`config.mk`:
```
export PLATFORM = asap7
export DESIGN_NAME = dna_base_encoder_flat
export DESIGN_NICKNAME = d
export VERILOG_FILES = /design/src/rtl/dna_pkg.sv /design/src/rtl/dna_base_encoder_if.sv /design/src/rtl/dna_sync_fifo.sv /design/src/rtl/dna_base_encoder.sv /design/src/flat_wrapper.sv
export SDC_FILE = /design/constraint.sdc
export NUM_CORES = 1
export LEC_CHECK = 0
export ABC_AREA = 0
export ABC_CLOCK_PERIOD_IN_PS = 1250
export BUFFER_PORTS_ARGS = -buffer_cell BUFx2_ASAP7_75t_R
export CORE_MARGIN = 2
export CORE_UTILIZATION = 50
export CORNER = WC
export DETAILED_ROUTE_END_ITERATION = 16
export GPL_ROUTABILITY_DRIVEN = 0
export GPL_TIMING_DRIVEN = 1
export PLACE_DENSITY = 0.72
export RECOVER_POWER = 100
export SLEW_MARGIN = 5
export SYNTH_ARGS = -nofsm -noshare
export SYNTH_HDL_FRONTEND = slang
export SYNTH_HIERARCHICAL = 1
export SYNTH_MINIMUM_KEEP_SIZE = 0
export SYNTH_SLANG_ARGS = --single-unit
```
`constraint.sdc`:
```
# times in ps, capacitances in fF
create_clock -name clk -period 1250 [get_ports clk]
set_input_delay 0 -clock clk [delete_from_list [all_inputs] [get_ports clk]]
set_output_delay 0 -clock clk [all_outputs]
set_load 0.5 [all_outputs]
```
`src/rtl/dna_pkg.sv`:
```
// ----------------------------------------------------------------------------
// dna_pkg : base codes, ASCII constants, encoder FSM states, char classifier
// Build option: DNA_ENC_LOWERCASE_EN.                           Rev 1.0
// ----------------------------------------------------------------------------
`default_nettype none

package dna_pkg;

  localparam logic [1:0] BASE_A = 2'b00;
  localparam logic [1:0] BASE_C = 2'b01;
  localparam logic [1:0] BASE_G = 2'b10;
  localparam logic [1:0] BASE_T = 2'b11;

  localparam logic [7:0] CH_A    = 8'h41;
  localparam logic [7:0] CH_C    = 8'h43;
  localparam logic [7:0] CH_G    = 8'h47;
  localparam logic [7:0] CH_T    = 8'h54;
  localparam logic [7:0] CH_N    = 8'h4E;
  localparam logic [7:0] CH_N_LC = 8'h6E;
  localparam logic [7:0] CH_LF   = 8'h0A;
  localparam logic [7:0] CH_CR   = 8'h0D;
`ifdef DNA_ENC_LOWERCASE_EN
  localparam logic [7:0] CH_A_LC = 8'h61;
  localparam logic [7:0] CH_C_LC = 8'h63;
  localparam logic [7:0] CH_G_LC = 8'h67;
  localparam logic [7:0] CH_T_LC = 8'h74;
`endif

  typedef enum logic [1:0] {
    ST_IDLE = 2'd0,
    ST_RUN  = 2'd1,
    ST_ERR  = 2'd2
  } enc_state_e;

  typedef struct packed {
    logic       is_base;
    logic       is_skip;
    logic [1:0] code;
  } char_class_t;

  // Neither flag set means the character is illegal.
  function automatic char_class_t classify(input logic [7:0] ch);
    char_class_t cls;
    cls = '0;
    case (ch)
      CH_A:    begin cls.is_base = 1'b1; cls.code = BASE_A; end
      CH_C:    begin cls.is_base = 1'b1; cls.code = BASE_C; end
      CH_G:    begin cls.is_base = 1'b1; cls.code = BASE_G; end
      CH_T:    begin cls.is_base = 1'b1; cls.code = BASE_T; end
`ifdef DNA_ENC_LOWERCASE_EN
      CH_A_LC: begin cls.is_base = 1'b1; cls.code = BASE_A; end
      CH_C_LC: begin cls.is_base = 1'b1; cls.code = BASE_C; end
      CH_G_LC: begin cls.is_base = 1'b1; cls.code = BASE_G; end
      CH_T_LC: begin cls.is_base = 1'b1; cls.code = BASE_T; end
`endif
      CH_N, CH_N_LC, CH_LF, CH_CR: cls.is_skip = 1'b1;
      default: ;
    endcase
    return cls;
  endfunction

endpackage

`default_nettype wire

```
`src/rtl/dna_base_encoder_if.sv`:
```
// ----------------------------------------------------------------------------
// dna_base_encoder_if : character stream in, base stream out, record status
//                                                               Rev 1.0
// ----------------------------------------------------------------------------
`default_nettype none

interface dna_base_encoder_if #(
  parameter int COUNT_W = 16
);
  logic [7:0]         in_char;
  logic               in_valid;
  logic               in_last;
  logic               in_ready;
  logic [1:0]         dna_out;
  logic               dna_valid;
  logic               out_ready;
  logic               rec_end;
  logic [COUNT_W-1:0] base_count;
  logic               err_flag;

  modport master (
    output in_char, in_valid, in_last, out_ready,
    input  in_ready, dna_out, dna_valid, rec_end, base_count, err_flag
  );

  modport slave (
    input  in_char, in_valid, in_last, out_ready,
    output in_ready, dna_out, dna_valid, rec_end, base_count, err_flag
  );
endinterface

`default_nettype wire

```
`src/rtl/dna_sync_fifo.sv`:
```
// ----------------------------------------------------------------------------
// dna_sync_fifo : power-of-2 depth synchronous FIFO of 2-bit base codes
//                                                               Rev 1.0
// ----------------------------------------------------------------------------
`default_nettype none

module dna_sync_fifo #(
  parameter int DEPTH = 4
) (
  input  logic       clk,
  input  logic       rst_n,
  input  logic       push,
  input  logic [1:0] push_data,
  input  logic       pop,
  output logic [1:0] head,
  output logic       full,
  output logic       empty
);

  localparam int AW = (DEPTH > 1) ? $clog2(DEPTH) : 1;
  localparam int CW = AW + 1;

  if ((DEPTH < 2) || ((DEPTH & (DEPTH - 1)) != 0)) begin : g_bad_depth
    $error("dna_sync_fifo: DEPTH must be a power of 2 and at least 2");
  end

  logic [AW-1:0] wr_ptr_q, wr_ptr_d;
  logic [AW-1:0] rd_ptr_q, rd_ptr_d;
  logic [CW-1:0] count_q, count_d;
  logic [1:0]    mem_q [DEPTH];
  logic [1:0]    mem_d [DEPTH];
  logic          do_push;
  logic          do_pop;

  assign full    = (count_q == CW'(DEPTH));
  assign empty   = (count_q == '0);
  assign do_push = push & ~full;
  assign do_pop  = pop & ~empty;
  assign head    = mem_q[rd_ptr_q];

  // Pointers are exactly AW bits wide, so the increment wraps by itself.
  always_comb begin
    mem_d    = mem_q;
    wr_ptr_d = wr_ptr_q;
    rd_ptr_d = rd_ptr_q;
    count_d  = count_q;
    if (do_push) begin
      mem_d[wr_ptr_q] = push_data;
      wr_ptr_d        = wr_ptr_q + AW'(1);
    end
    if (do_pop) begin
      rd_ptr_d = rd_ptr_q + AW'(1);
    end
    case ({do_push, do_pop})
      2'b10:   count_d = count_q + CW'(1);
      2'b01:   count_d = count_q - CW'(1);
      default: count_d = count_q;
    endcase
  end

  always_ff @(posedge clk or negedge rst_n) begin
    if (!rst_n) begin
      wr_ptr_q <= '0;
      rd_ptr_q <= '0;
      count_q  <= '0;
      for (int i = 0; i < DEPTH; i++) begin
        mem_q[i] <= '0;
      end
    end else begin
      wr_ptr_q <= wr_ptr_d;
      rd_ptr_q <= rd_ptr_d;
      count_q  <= count_d;
      mem_q    <= mem_d;
    end
  end

endmodule

`default_nettype wire

```
`src/rtl/dna_base_encoder.sv`:
```
// ----------------------------------------------------------------------------
// dna_base_encoder : ASCII nucleotide stream to 2-bit base codes with record
// count/error tracking. Build option: DNA_ENC_LOWERCASE_EN.     Rev 1.0
// ----------------------------------------------------------------------------
`default_nettype none

module dna_base_encoder
  import dna_pkg::*;
#(
  parameter int FIFO_DEPTH = 4,
  parameter int COUNT_W    = 16
) (
  input  logic               clk,
  input  logic               rst_n,
  dna_base_encoder_if.slave  bus
);

  enc_state_e         state_q, state_d;
  logic [COUNT_W-1:0] count_q, count_d;
  logic               err_q, err_d;
  logic               rec_end_q, rec_end_d;

  char_class_t        cls;
  logic               accept;
  logic               push;
  logic               fifo_full;
  logic               fifo_empty;
  logic [1:0]         fifo_head;
  logic [COUNT_W-1:0] count_base;
  logic               err_base;

  assign cls    = classify(bus.in_char);
  // Gated by rst_n so the upstream sees no ready while reset is asserted.
  assign bus.in_ready = rst_n & ((state_q == ST_ERR) | ~fifo_full);
  assign accept       = bus.in_valid & bus.in_ready;

  assign bus.dna_out    = fifo_head;
  assign bus.dna_valid  = ~fifo_empty;
  assign bus.rec_end    = rec_end_q;
  assign bus.base_count = count_q;
  assign bus.err_flag   = err_q;

  always_comb begin
    state_d    = state_q;
    count_d    = count_q;
    err_d      = err_q;
    rec_end_d  = 1'b0;
    push       = 1'b0;
    // The first beat of a record starts from a clean count and flag.
    count_base = (state_q == ST_IDLE) ? '0 : count_q;
    err_base   = (state_q == ST_IDLE) ? 1'b0 : err_q;

    if (accept) begin
      if (state_q != ST_ERR) begin
        count_d = count_base;
        err_d   = err_base;
        state_d = ST_RUN;
        if (cls.is_base) begin
          push = 1'b1;
          if (count_base != '1) begin
            count_d = count_base + COUNT_W'(1);
          end
        end else if (!cls.is_skip) begin
          err_d   = 1'b1;
          state_d = ST_ERR;
        end
      end
      if (bus.in_last) begin
        rec_end_d = 1'b1;
        state_d   = ST_IDLE;
      end
    end
  end

  always_ff @(posedge clk or negedge rst_n) begin
    if (!rst_n) begin
      state_q   <= ST_IDLE;
      count_q   <= '0;
      err_q     <= 1'b0;
      rec_end_q <= 1'b0;
    end else begin
      state_q   <= state_d;
      count_q   <= count_d;
      err_q     <= err_d;
      rec_end_q <= rec_end_d;
    end
  end

  dna_sync_fifo #(
    .DEPTH (FIFO_DEPTH)
  ) u_fifo (
    .clk       (clk),
    .rst_n     (rst_n),
    .push      (push),
    .push_data (cls.code),
    .pop       (bus.out_ready),
    .head      (fifo_head),
    .full      (fifo_full),
    .empty     (fifo_empty)
  );

endmodule

`default_nettype wire
```
`src/flat_wrapper.sv`:
```
// flat-port wrapper written by rule: the top's interface ports become plain ports
module dna_base_encoder_flat import dna_pkg::*;
#(
  parameter int FIFO_DEPTH = 4,
  parameter int COUNT_W    = 16
)
  (clk, rst_n, bus_in_char, bus_in_valid, bus_in_last, bus_out_ready, bus_in_ready, bus_dna_out, bus_dna_valid, bus_rec_end, bus_base_count, bus_err_flag);
  dna_base_encoder_if #(.COUNT_W(COUNT_W)) bus_i ();
  input  logic clk;
  input  logic rst_n;
  input wire logic [$bits(bus_i.in_char)-1:0] bus_in_char;
  input wire logic [$bits(bus_i.in_valid)-1:0] bus_in_valid;
  input wire logic [$bits(bus_i.in_last)-1:0] bus_in_last;
  input wire logic [$bits(bus_i.out_ready)-1:0] bus_out_ready;
  output wire logic [$bits(bus_i.in_ready)-1:0] bus_in_ready;
  output wire logic [$bits(bus_i.dna_out)-1:0] bus_dna_out;
  output wire logic [$bits(bus_i.dna_valid)-1:0] bus_dna_valid;
  output wire logic [$bits(bus_i.rec_end)-1:0] bus_rec_end;
  output wire logic [$bits(bus_i.base_count)-1:0] bus_base_count;
  output wire logic [$bits(bus_i.err_flag)-1:0] bus_err_flag;
  assign bus_i.in_char = bus_in_char;
  assign bus_i.in_valid = bus_in_valid;
  assign bus_i.in_last = bus_in_last;
  assign bus_i.out_ready = bus_out_ready;
  assign bus_in_ready = bus_i.in_ready;
  assign bus_dna_out = bus_i.dna_out;
  assign bus_dna_valid = bus_i.dna_valid;
  assign bus_rec_end = bus_i.rec_end;
  assign bus_base_count = bus_i.base_count;
  assign bus_err_flag = bus_i.err_flag;
  dna_base_encoder #(.FIFO_DEPTH(FIFO_DEPTH), .COUNT_W(COUNT_W)) u_core (.clk(clk), .rst_n(rst_n), .bus(bus_i));
endmodule
```
# After elaboration in Yosys (flattened, before gate mapping)
# Cells that the tools add are included.
[op_classes]
addsub = 5
order_cmp = 3
eq_ne = 14
n_mux = 25
bitwise = 9
n_reduce_logical = 9
[ops]
columns = ["op", "count"]
rows = [
  ["8-bit by 7-bit == test with 1-bit output (second input constant)", 6],
  ["16-bit two-way mux", 3],
  ["16-bit by 1-bit adder with 16-bit output (second input constant)", 1],
  ["8-bit by 4-bit == test with 1-bit output (second input constant)", 2],
  ["16-bit inequality test (second input constant)", 1],
  ["2-bit two-way mux", 7],
  ["1-bit two-way mux", 10],
  ["8-bit bitwise mux", 1],
  ["4-bit OR reduction", 2],
  ["3-bit >= comparator (second input constant)", 2],
  ["2-bit inverter with 3-bit output", 2],
  ["2-bit case mux with 3 select lines", 1],
  ["3-bit case mux with 2 select lines", 1],
  ["2-bit by 1-bit adder with 2-bit output (second input constant)", 2],
  ["1-bit bitwise AND", 4],
  ["2-bit binary-select mux with 2-bit select", 1],
  ["2-bit demux with 2-bit select", 1],
  ["2-bit == test (second input constant)", 2],
  ["2-bit AND reduction", 2],
  ["2-bit nonzero test", 2],
  ["3-bit by 1-bit adder with 3-bit output (second input constant)", 1],
  ["3-bit == test (second input constant)", 1],
  ["3-bit logical NOT", 1],
  ["3-bit by 1-bit less-than comparator with 1-bit output (second input constant)", 1],
  ["7 further kinds", 8],
]
[word_totals]
ff_bits = 35

# Longest topological paths before layout
# Gate-level depths: netlist (run 1).
[depth]
depth_word = 9
ltp_mapped = 10

# By module
# Netlist (run 1), hierarchy kept.
[modules_own_cells]
columns = ["module", "instances", "cells_per_inst", "area_per_inst_um2", "seq_area_each_um2"]
rows = [
  ["dna_base_encoder", 1, 159, 20.295, 7.582],
  ["dna_sync_fifo", 1, 89, 12.408, 5.686],
]

# Least setup slack after synthesis (run 1)
# No wires, ideal clock.
[synth_timing]
path_kind = "flip-flop to flip-flop"
start = "register u_core.u_fifo.count_q[1]"
end = "register u_core/u_fifo/mem_q[2] (netlist bit)"
setup_ps = 34.6
arrival_time_ps = 461.0
required_ps = 1215.4
setup_slack_ps = 754.4
path_stages_with_launch = 11
period_less_slack_ps = 495.6
path_cell_list = "DFFASRHQNx1 > NAND2x2 > NOR2x1 > INVx1 > AND2x2 > OAI21x1 > INVx1 > OA211x2 > BUFx6f > AND3x1 > AO21x1"
[synth_via]
elab_chain_cells = 7
[synth_lines]
columns = ["element", "line", "rtl"]
rows = [
  ["start: declaration", "dna_sync_fifo.sv:29", "logic [CW-1:0] count_q, count_d;"],
  ["start signal: assignment", "dna_sync_fifo.sv:72", "count_q <= count_d;"],
  ["3-bit == test", "dna_sync_fifo.sv:35", "assign full = (count_q == CW'(DEPTH));"],
  ["net u_core.fifo_full", "dna_base_encoder.sv:26", "logic fifo_full;"],
  ["1-bit inverter", "dna_base_encoder.sv:34", "assign bus.in_ready = rst_n & ((state_q == ST_ERR) | ~fifo_full);"],
  ["1-bit bitwise OR", "dna_base_encoder.sv:34", ""],
  ["1-bit bitwise AND", "dna_base_encoder.sv:34", ""],
  ["1-bit bitwise AND", "dna_base_encoder.sv:35", "assign accept = bus.in_valid & bus.in_ready;"],
  ["1-bit two-way mux", "dna_base_encoder.sv:53", "if (accept) begin"],
  ["net u_core.push", "dna_base_encoder.sv:25", "logic push;"],
  ["1-bit bitwise AND", "dna_sync_fifo.sv:37", "assign do_push = push & ~full;"],
  ["end signal: assignment", "dna_sync_fifo.sv:73", "mem_q <= mem_d;"],
  ["end: declaration", "dna_sync_fifo.sv:30", "logic [1:0] mem_q [DEPTH];"],
]
# The timed path passes the listed nets, and every way through them passes these cells.
# A chain may end at the register's enable or synchronous reset.

# Worst setup path after layout (run 1)
[layout_timing]
start = "register u_core.u_fifo.count_q[1]"
end = "register u_core/u_fifo/mem_q[3] (netlist bit)"
# The elaborated chain is that of the path after synthesis.

==> results of run 1 <==
## path summary, 6_finish.rpt
path,cells after the start,slack (ps),startpoint,endpoint
worst min register to register,1,87,u_core/bus.err_flag$_DFFE_PN0P_,u_core/bus.err_flag$_DFFE_PN0P_
worst min-delay path,3,7,bus_in_char[1],u_core/u_fifo/mem_q[0]$_DFFE_PN0P_
worst max register to register,9,651,u_core/u_fifo/count_q[1]$_DFFE_PN0P_,u_core/u_fifo/mem_q[3]$_DFFE_PN0P_
worst max-delay path,9,651,u_core/u_fifo/count_q[1]$_DFFE_PN0P_,u_core/u_fifo/mem_q[3]$_DFFE_PN0P_
min in group asynchronous,3,15,rst_n,u_core/u_fifo/count_q[1]$_DFFE_PN0P_
max in group asynchronous,3,1174,rst_n,u_core/u_fifo/mem_q[5]$_DFFE_PN0P_
## power groups by stage
stage / clock network (mW) / registers [mW] / logic (mW)
after floorplan: 0 / 0.0305 / 0.0173
after global placement: 0 / 0.0329 / 0.0213
after detailed placement: 0 / 0.0329 / 0.0216
after CTS: 0.0165 / 0.0323 / 0.0221
after global routing: 0.0173 / 0.0327 / 0.0230
final: 0.0163 / 0.0321 / 0.0215
## layout make-up
| cell class | count | area [um^2] |
|---|---|---|
| clock buffer | 7 | 0.744 |
| fill | 387 | 23.9 |
| inverter | 44 | 1.92 |
| multi-input combinational | 157 | 16.3 |
| sequential | 35 | 13.3 |
| tap | 58 | 1.69 |
| tie | 35 | 1.53 |
| timing repair buffer | 44 | 3.21 |
## per-layer routing
layer | vias to the layer above | share of wire [%]
M1 | 925 | -
M2 | 1261 | 41
M3 | 101 | 47
M4 | 19 | 9.6
M5 | 0 | 2.0
M6 | 0 | 0
M7 | - | 0
## state kept, by name, indices dropped and copies added, names as in the netlist
register / cells
u_core/u_fifo/wr_ptr_q: 2
u_core/u_fifo/mem_q: 8
u_core/state_q: 2
u_core/u_fifo/rd_ptr_q: 2
u_core/bus.rec_end: 1
u_core/u_fifo/count_q: 3
u_core/bus.err_flag: 1
u_core/bus.base_count: 16
## logic make-up (layout without fill, tap and decap cells)
group,after synthesis,after routing,share of synthesized area [%]
XOR/XNOR,18,18,8.87
AO/OA/AOI/OAI,43,43,14.1
AND/OR/NAND/NOR,96,96,27.3
flip-flops,35,35,40.6
buffers and inverters,54,95,8.87
other,2,35,0.267
## worst min-delay path, cell delays in order
cell	delay, ps
BUFx2	31
AO22x1	44
AO21x1	37
## cells in the final DEF, fill, tap and decap left out, types with 3 or more instances in the layout
master | Yosys | final
BUFx2 | 5 | 49
INVx1 | 44 | 44
DFFASRHQNx1 | 35 | 35
TIEHIx1 | 2 | 35
NOR2x1 | 26 | 26
AO21x1 | 17 | 17
XNOR2x2 | 16 | 16
OR3x1 | 13 | 13
OR4x1 | 12 | 12
NAND2x1 | 11 | 12
AND3x1 | 10 | 10
AND2x2 | 8 | 9
OA211x2 | 9 | 9
AND4x1 | 6 | 6
OA21x2 | 5 | 5
OR2x2 | 4 | 4
OAI21x1 | 3 | 3
OR5x1 | 3 | 3
AOI21x1 | 3 | 3
OAI22x1 | 3 | 3
## per-stage QoR
step | setup slack [ps] | instance area (um^2) | utilization (%) | instances | total power, mW
5_1_grt | 623 | 38.7 | 61.8 | 380 | 0.0729
2_1_floorplan | 754 | 34.1 | - | 281 | 0.0477
3_3_place_gp | 686 | 37.5 | 59.9 | 365 | 0.0542
3_5_place_dp | 675 | 37.5 | 59.9 | 365 | 0.0545
4_1_cts | 667 | 38.8 | 62.0 | 380 | 0.0708
6_report | 651 | 38.7 | 61.8 | 380 | 0.0700
==> impl_metrics.py, run 1 <==
metrics = {
    "run_status": {
        "status": "complete, no violations",
    },
    "worst_setup_path": {
        "crit_path_start_kind": "flop",
        "path_buf_inv": 2,
        "arrival_ps": 648,
        "crit_chain": "NAND2x1, NOR2x1, INVx1, AND2x2, OAI21x1, INVx1, OA211x2, AND3x1, AO21x1",
        "crit_type": "flop to flop",
        "cp_top_family": "simple AND/OR/NAND/NOR gates",
        "critPathSlowestCell": "DFFASRHQNx1",
        "cp_common_cell": "INVx1",
        "worst-path-max-fanout": 15,
        "required_ps": 1299,
        "max_stage_delay_ps": 127,
        "endpoint_kind": "flop",
    },
    "power_and_ir_drop": {
        "p_switching_mw": 0.0236,
        "switching_share_pct": 33.7,
        "p_leak_nw": 405,
        "cellPowerDensity_mw_per_mm2": 1810,
        "worst_ir_drop_vdd_mv": 0.472,
        "clockPowerShare_pct": 23.3,
        "share_seq_of_total_power_pct": 45.9,
        "combPwrFrac_pct": 30.8,
        "p_int_mw": 0.0460,
    },
    "sta": {
        "rsz0062_at_grt": "false",
        "drv_slew": 0,
        "tightest_slew_ps": 239,
        "skew_ps": 6.98,
        "relSlewSlack_pct": 25.3,
        "post-route-period-util_pct": 48.0,
        "hold_ws_ps": 7.23,
        "tns_ps": 0,
        "finalHoldViolCount": 0,
        "fmax_mhz": 1670,
        "setup-violations-final": 0,
        "period_minus_slack_ps": 599,
    },
    "routing": {
        "drtIter0Drc": 82,
        "wl_m4_um": 57,
        "routed_wl_um": 591,
        "wl_m2_um": 241,
        "m3_length_um": 280,
        "vias": 2306,
        "drc": 0,
        "drt.antenna.violating_nets": 0,
        "wl_per_cell_um": 1.56,
        "viasPerCell": 6.07,
        "drt_first_pass_iters": 4,
    },
    "cts": {
        "cts_setup_buffers": 0,
        "numCtsBuffers": 5,
        "clkTransAtPathRegs_ps": 49,
        "ctsHtreeMaxLevel": 2,
        "clockBufferDepth": 2,
        "cts_tree": "done",
        "ctsResizeCount": 0,
        "cts_sinks": 35,
        "hold_buffers": 8,
        "cts_root_buf": "BUFx2",
        "insertion_delay_ps": 76,
    },
    "die": {
        "core_um2": 62.6,
        "ios": 35,
        "die-area_um2": 146,
        "initial_utilization_pct": 52.3,
        "rows": 29,
        "die_w_um": 12.1,
        "die_h_um": 12.1,
    },
    "global_routing": {
        "use_m3_pct": 9.37,
        "grt_busiest_layer": "M2",
        "grt_overflow": 0,
        "grt_util_m4_pct": 2.25,
        "m2_usage_pct": 10.8,
        "grt_max_degree": 37,
        "grt_pass1_wl_um": 949,
        "grt_usage_pct": 4.83,
        "grt_pass1_vias": 2037,
    },
    "synthesis": {
        "synth_top_area_share_pct": 40.6,
        "synthTopCellsByArea": "DFFASRHQNx1 (41%), XNOR2x2 (7.8%), NOR2x1 (7.0%)",
        "yosys.area.top_type": "DFFASRHQNx1",
        "synth.yosys.warnings": 34,
        "avgSynthCellArea_um2": 0.132,
        "ys.flop_type": "DFFASRHQNx1",
        "async_flop_share_pct": 100,
        "synth_cell_type_count": 30,
        "yosys-top-cells-count": "INVx1 (44), DFFASRHQNx1 (35), NOR2x1 (26)",
        "synth.most_common_cell": "INVx1",
        "syn_inst": 248,
        "yosys_register_bits": 35,
        "synth_area_um2": 32.7,
        "ys_seq_area_share_pct": 40.6,
    },
    "cells_and_area": {
        "diodes": 0,
        "area_delta_synth_final_pct": 18.3,
        "fin_nets": 335,
        "drive_gt1_share_pct": 29.5,
    },
    "hold_path": {
        "hp-class": "input port to flop",
    },
    "placed_design": {
        "port_buffers": 34,
        "hpwl_um": 458,
    },
    "job": {
        "drv_cap": 0,
    },
}
(Power assumes the default switching activity.)
==> run 2: changes to the inputs <==
- ABC_CLOCK_PERIOD_IN_PS: 1250 -> 510
- PLACE_DENSITY: 0.72 -> 0.75
- clock period: 1250 -> 510 ps (I/O delays scaled with it)
==> run 2 against run 1 <==
Total power rose to 2.6 times the previous value. Clock power rose to 3.0 times the previous value. Maximum frequency rose by 23%. Via count rose by 1.2%. Critical path depth fell by 3. Core utilization rose by 1.7 points. Sequential power rose by 140%. Non-clock buffer count rose by 10. First-iteration DRC count rose by 52%. Combinational power rose to 2.6 times the previous value. Register-to-register slack got worse by 630 ps. Largest power group unchanged.
==> impl_metrics.py, run 2 (synthesized netlist as in run 1, its figures left out) <==
metrics = {
    "die": {
        "core_um2": 62.6,
        "ios": 35,
        "die_w_um": 12.1,
        "rows": 29,
        "initial_utilization_pct": 52.3,
        "die-area_um2": 146,
        "die_h_um": 12.1,
    },
    "worst_setup_path": {
        "r2r_cells": 6,
        "worst-path-max-fanout": 8,
        "endpoint": "u_core/bus.base_count[15]$_DFFE_PN0P_",
        "crit_chain": "AND2x4, OR3x1, OR5x1, OR4x1, OR3x1, OAI22x1",
        "crit_type": "flop to flop",
        "worst_r2r_endpoint": "u_core/bus.base_count[15]$_DFFE_PN0P_",
        "r2r-start": "u_core/state_q[1]$_DFFE_PN0P_",
        "max_stage_delay_ps": 117,
        "r2r_setup_slack_ps": 22,
        "crit_start": "u_core/state_q[1]$_DFFE_PN0P_",
        "crit_path_start_kind": "flop",
        "cp_common_cell": "OR3x1",
        "critPathSlowestCell": "DFFASRHQNx1",
        "path_buf_inv": 0,
        "arrival_ps": 532,
        "endpoint_kind": "flop",
        "cp_top_family": "simple AND/OR/NAND/NOR gates",
        "required_ps": 555,
        "worst-path-stages": 6,
    },
    "power_and_ir_drop": {
        "clockPowerShare_pct": 26.6,
        "cellPowerDensity_mw_per_mm2": 4550,
        "combPwrFrac_pct": 30.6,
        "share_seq_of_total_power_pct": 42.8,
        "p_total_mw": 0.181,
        "switching_share_pct": 32.5,
        "p_leak_nw": 426,
        "worst_ir_drop_vdd_mv": 1.12,
        "p_switching_mw": 0.0589,
        "p_int_mw": 0.122,
    },
    "sta": {
        "post-route-period-util_pct": 95.6,
        "tightest_slew_ps": 253,
        "drv_slew": 0,
        "setup-violations-final": 0,
        "relSlewSlack_pct": 21.1,
        "tns_ps": 0,
        "period_minus_slack_ps": 488,
        "finalHoldViolCount": 0,
        "fmax_mhz": 2050,
        "skew_ps": 8.09,
        "rsz0062_at_grt": "false",
        "setup_ws_ps": 22.3,
    },
    "routing": {
        "viasPerCell": 5.97,
        "drt.antenna.violating_nets": 0,
        "wl_per_cell_um": 1.50,
        "drtIter0Drc": 125,
        "wl_m4_um": 58,
        "routed_wl_um": 587,
        "vias": 2334,
        "wl_m2_um": 243,
        "drt_first_pass_iters": 4,
        "drc": 0,
        "m3_length_um": 269,
    },
    "placed_design": {
        "place_ws_ps": 31.7,
        "port_buffers": 34,
        "dp.cells": 375,
        "hpwl_um": 452,
    },
    "cts": {
        "cts_root_buf": "BUFx2",
        "cts_tree": "done",
        "numCtsBuffers": 5,
        "cts_sinks": 35,
        "clkTransAtPathRegs_ps": 52,
        "insertion_delay_ps": 77,
        "ctsHtreeMaxLevel": 2,
        "clockBufferDepth": 2,
    },
    "cells_and_area": {
        "final_cells": 391,
        "fin_nets": 345,
        "diodes": 0,
        "final_common_cell": "BUFx2",
        "final_cell_mix": "BUFx2 (59), INVx1 (44), DFFASRHQNx1 (35), TIEHIx1 (35), NOR2x1 (26)",
        "largest_reg_flops": 16,
        "area_delta_synth_final_pct": 21.6,
        "drive_gt1_share_pct": 32.1,
    },
    "global_routing": {
        "grt_pass1_vias": 2084,
        "grt_overflow": 0,
        "grt_pass1_wl_um": 961,
        "grt_usage_pct": 4.87,
        "grt_max_degree": 38,
    },
    "run_status": {
        "status": "complete, no violations",
    },
    "job": {
        "drv_cap": 0,
    },
    "hold_path": {
        "hp-class": "input port to flop",
    },
}
## run 2: through the flow
| stage | util (%) | area, um^2 | hold slack, ps |
|---|---|---|---|
| floorplan | - | 34.1 | -28.2 |
| global placement | 61.1 | 38.2 | 39.4 |
| detailed placement | 61.1 | 38.2 | 38.8 |
| CTS | 63.6 | 39.8 | 0.922 |
| global route | 63.6 | 39.8 | 0.834 |
| finish | 63.6 | 39.8 | 3.05 |
## run 2: area by class of cell
| cell class | instances | area, um^2 |
|---|---|---|
| clock buffer | 8 | 0.977 |
| fill | 375 | 22.8 |
| inverter | 44 | 1.92 |
| multi-input combinational | 157 | 16.4 |
| sequential | 35 | 13.3 |
| tap | 58 | 1.69 |
| tie | 35 | 1.53 |
| timing repair buffer | 54 | 3.94 |
## run 2: per-layer routing
metal	up-vias	global-route usage (%)	share of wire (%)
M2	1253	11.3	41
M6	0	0	0
M4	15	1.93	9.9
M7	-	0	0
M5	0	1.46	2.7
M3	120	9.12	46
M1	946	-	-
## run 2: repair_timing
action                    CTS  global route
hold buffers                8             0
setup buffers               0             0
hold endpoints to repair   40             0
gates resized for setup     0             0
## run 2: worst register-to-register path, stage by stage, from the launching register on
cell	delay, ps
DFFASRHQNx1	117
AND2x4	49
OR3x1	55
OR5x1	84
OR4x1	61
OR3x1	61
OAI22x1	29
## run 2: power by group through the flow
| stage | Sequential (mW) | Clock (mW) | Combinational [mW] |
|---|---|---|---|
| floorplan | 0.0745 | 0 | 0.0419 |
| global placement | 0.0789 | 0 | 0.0550 |
| detailed placement | 0.0791 | 0 | 0.0552 |
| CTS | 0.0775 | 0.0486 | 0.0565 |
| global route | 0.0788 | 0.0507 | 0.0592 |
| finish | 0.0776 | 0.0481 | 0.0555 |
## run 2: worst min path at each step
stage	from	endpoint	cells after the start
after detailed placement	bus_in_last	u_core/bus.rec_end$_DFF_PN0_	2
after CTS	bus_in_char[1]	u_core/u_fifo/mem_q[4]$_DFFE_PN0P_	3
final	bus_in_char[1]	u_core/u_fifo/mem_q[0]$_DFFE_PN0P_	3
after floorplan	rst_n	u_core/bus.base_count[0]$_DFFE_PN0P_	0
after global placement	bus_in_last	u_core/bus.rec_end$_DFF_PN0_	2
after global routing	bus_in_char[1]	u_core/u_fifo/mem_q[0]$_DFFE_PN0P_	3
==> run 3: changes to the inputs <==
- CORE_UTILIZATION: 50 -> 40
- CTS_BUF_LIST: unset -> BUFx8_ASAP7_75t_R BUFx16f_ASAP7_75t_R
- PLACE_DENSITY: 0.75 -> unset
==> run 3 against run 2 <==
Global-route usage shrank 0.21 points. Die area rose by 16%. Clock skew fell by 5.3 ps. Non-clock buffer count fell by 6. Maximum frequency is 0.12% higher. Hold slack improved by 0.70 ps. Largest power group unchanged.
==> impl_metrics.py, run 3 (synthesized netlist as in run 1, its figures left out) <==
metrics = {
    "placed_design": {
        "port_buffers": 34,
        "hpwl_um": 482,
        "dp.cells": 380,
    },
    "die": {
        "ios": 35,
        "initial_utilization_pct": 42.2,
        "core_um2": 77.4,
        "die_h_um": 13.0,
        "die_w_um": 13.0,
        "die-area_um2": 170,
        "rows": 32,
    },
    "sta": {
        "finalHoldViolCount": 0,
        "fmax_mhz": 2050,
        "tns_ps": 0,
        "rsz0062_at_grt": "false",
        "tightest_slew_ps": 247,
        "drv_slew": 0,
        "skew_ps": 2.81,
        "relSlewSlack_pct": 22.9,
        "setup-violations-final": 0,
        "period_minus_slack_ps": 487,
        "post-route-period-util_pct": 95.5,
    },
    "cells_and_area": {
        "final_cell_mix": "BUFx2 (48), INVx1 (44), DFFASRHQNx1 (35), TIEHIx1 (35), NOR2x1 (26)",
        "area_delta_synth_final_pct": 21.2,
        "drive_gt1_share_pct": 30.7,
        "diodes": 0,
        "final_common_cell": "BUFx2",
        "regArea_um2": 13.3,
        "nFillCells": 453,
        "fin_nets": 339,
        "largest_reg_flops": 16,
        "final_cells": 390,
        "multi_input_area_um2": 16.4,
        "utilization_pct": 51.2,
    },
    "worst_setup_path": {
        "cp_common_cell": "OR3x1",
        "crit_type": "flop to flop",
        "required_ps": 543,
        "worst-path-max-fanout": 8,
        "endpoint_kind": "flop",
        "arrival_ps": 520,
        "path_buf_inv": 0,
        "crit_chain": "AND2x4, OR3x1, OR5x1, OR4x1, OR3x1, OAI22x1",
        "cp_top_family": "simple AND/OR/NAND/NOR gates",
        "crit_path_start_kind": "flop",
        "max_stage_delay_ps": 104,
        "r2r-start": "u_core/state_q[0]$_DFFE_PN0P_",
        "crit_start": "u_core/state_q[0]$_DFFE_PN0P_",
        "critPathSlowestCell": "DFFASRHQNx1",
    },
    "cts": {
        "ctsHtreeMaxLevel": 2,
        "insertion_delay_ps": 66,
        "cts_sinks": 35,
        "ctsResizeCount": 0,
        "cts_root_buf": "BUFx8",
        "cts_tree": "done",
        "clkTransAtPathRegs_ps": 21,
        "clockBufferDepth": 2,
        "numCtsBuffers": 5,
    },
    "routing": {
        "drt.antenna.violating_nets": 0,
        "drc": 0,
        "wl_per_cell_um": 1.59,
        "drtIter0Drc": 73,
        "routed_wl_um": 619,
        "m3_length_um": 286,
        "drt_first_pass_iters": 2,
        "viasPerCell": 5.96,
        "top_layer_used": "M5",
        "vias": 2325,
        "wl_m4_um": 59,
        "wl_m2_um": 264,
    },
    "global_routing": {
        "grt_overflow": 0,
        "grt_usage_pct": 4.66,
        "grt_pass1_vias": 2148,
        "grt_pass1_wl_mm": 1.03,
        "grt_max_degree": 38,
    },
    "power_and_ir_drop": {
        "p_leak_nw": 422,
        "cellPowerDensity_mw_per_mm2": 4710,
        "worst_ir_drop_vdd_mv": 1.72,
    },
    "job": {
        "drv_cap": 0,
    },
    "hold_path": {
        "hp-class": "input port to flop",
        "min_from": "bus_in_last",
    },
    "run_status": {
        "status": "complete, no violations",
    },
}
[run 3: power breakdown]
part | internal (mW) | leakage [nW] | total [mW] | switching, mW
logic | 0.0319 | 326 | 0.0553 | 0.0230
registers | 0.0630 | 75.8 | 0.0783 | 0.0152
clock network | 0.0316 | 20.5 | 0.0532 | 0.0216
total | 0.127 | 422 | 0.187 | 0.0598
[run 3: worst paths after layout]
| kind | slack, ps | depth (start not counted) | endpoint |
|---|---|---|---|
| min reg2reg | 85 | 1 | u_core/bus.err_flag$_DFFE_PN0P_ |
| max | 23 | 6 | u_core/bus.base_count[15]$_DFFE_PN0P_ |
| max reg2reg | 23 | 6 | u_core/bus.base_count[15]$_DFFE_PN0P_ |
| min in group asynchronous | 33 | 3 | u_core/bus.base_count[14]$_DFFE_PN0P_ |
| min | 4 | 5 | u_core/state_q[0]$_DFFE_PN0P_ |
| max in group asynchronous | 423 | 3 | u_core/u_fifo/mem_q[7]$_DFFE_PN0P_ |
[run 3: worst reg2reg max path: cells and delay by family, from the launching register on]
kind / cells / stage delay, ps
compound gates: 1 / 27
simple gates: 5 / 323
flops: 1 / 104
[run 3: layout make-up]
class                      count  share of cell area (%)
multi-input combinational    157                    41.5
sequential                    35                    33.5
timing repair buffer          48                    8.83
inverter                      44                    4.85
tap                           64                    4.71
tie                           35                    3.86
clock buffer                   6                    2.65
clock inverter                 1                   0.147
[run 3: per-stage QoR]
step	area (um^2)	power [mW]	hold WS, ps	setup slack (ps)
3_5_place_dp	38.3	0.135	40.3	23.9
4_1_cts	39.7	0.189	3.55	26.4
3_3_place_gp	38.3	0.135	40.1	31.2
5_1_grt	39.6	0.195	8.09	9.67
6_report	39.6	0.187	3.75	22.9
2_1_floorplan	34.1	0.116	-28.2	14.4
[run 3: what timing repair did]
action	in CTS	in global routing
endpoints found under the hold margin	38	0
hold buffers	3	0
setup buffers	0	0
[run 3: layer usage]
metal	track usage, %	vias up
M7	0	-
M6	0	0
M5	0.946	0
M4	2.25	14
M3	8.64	107
M2	11.0	1271
M1	-	933
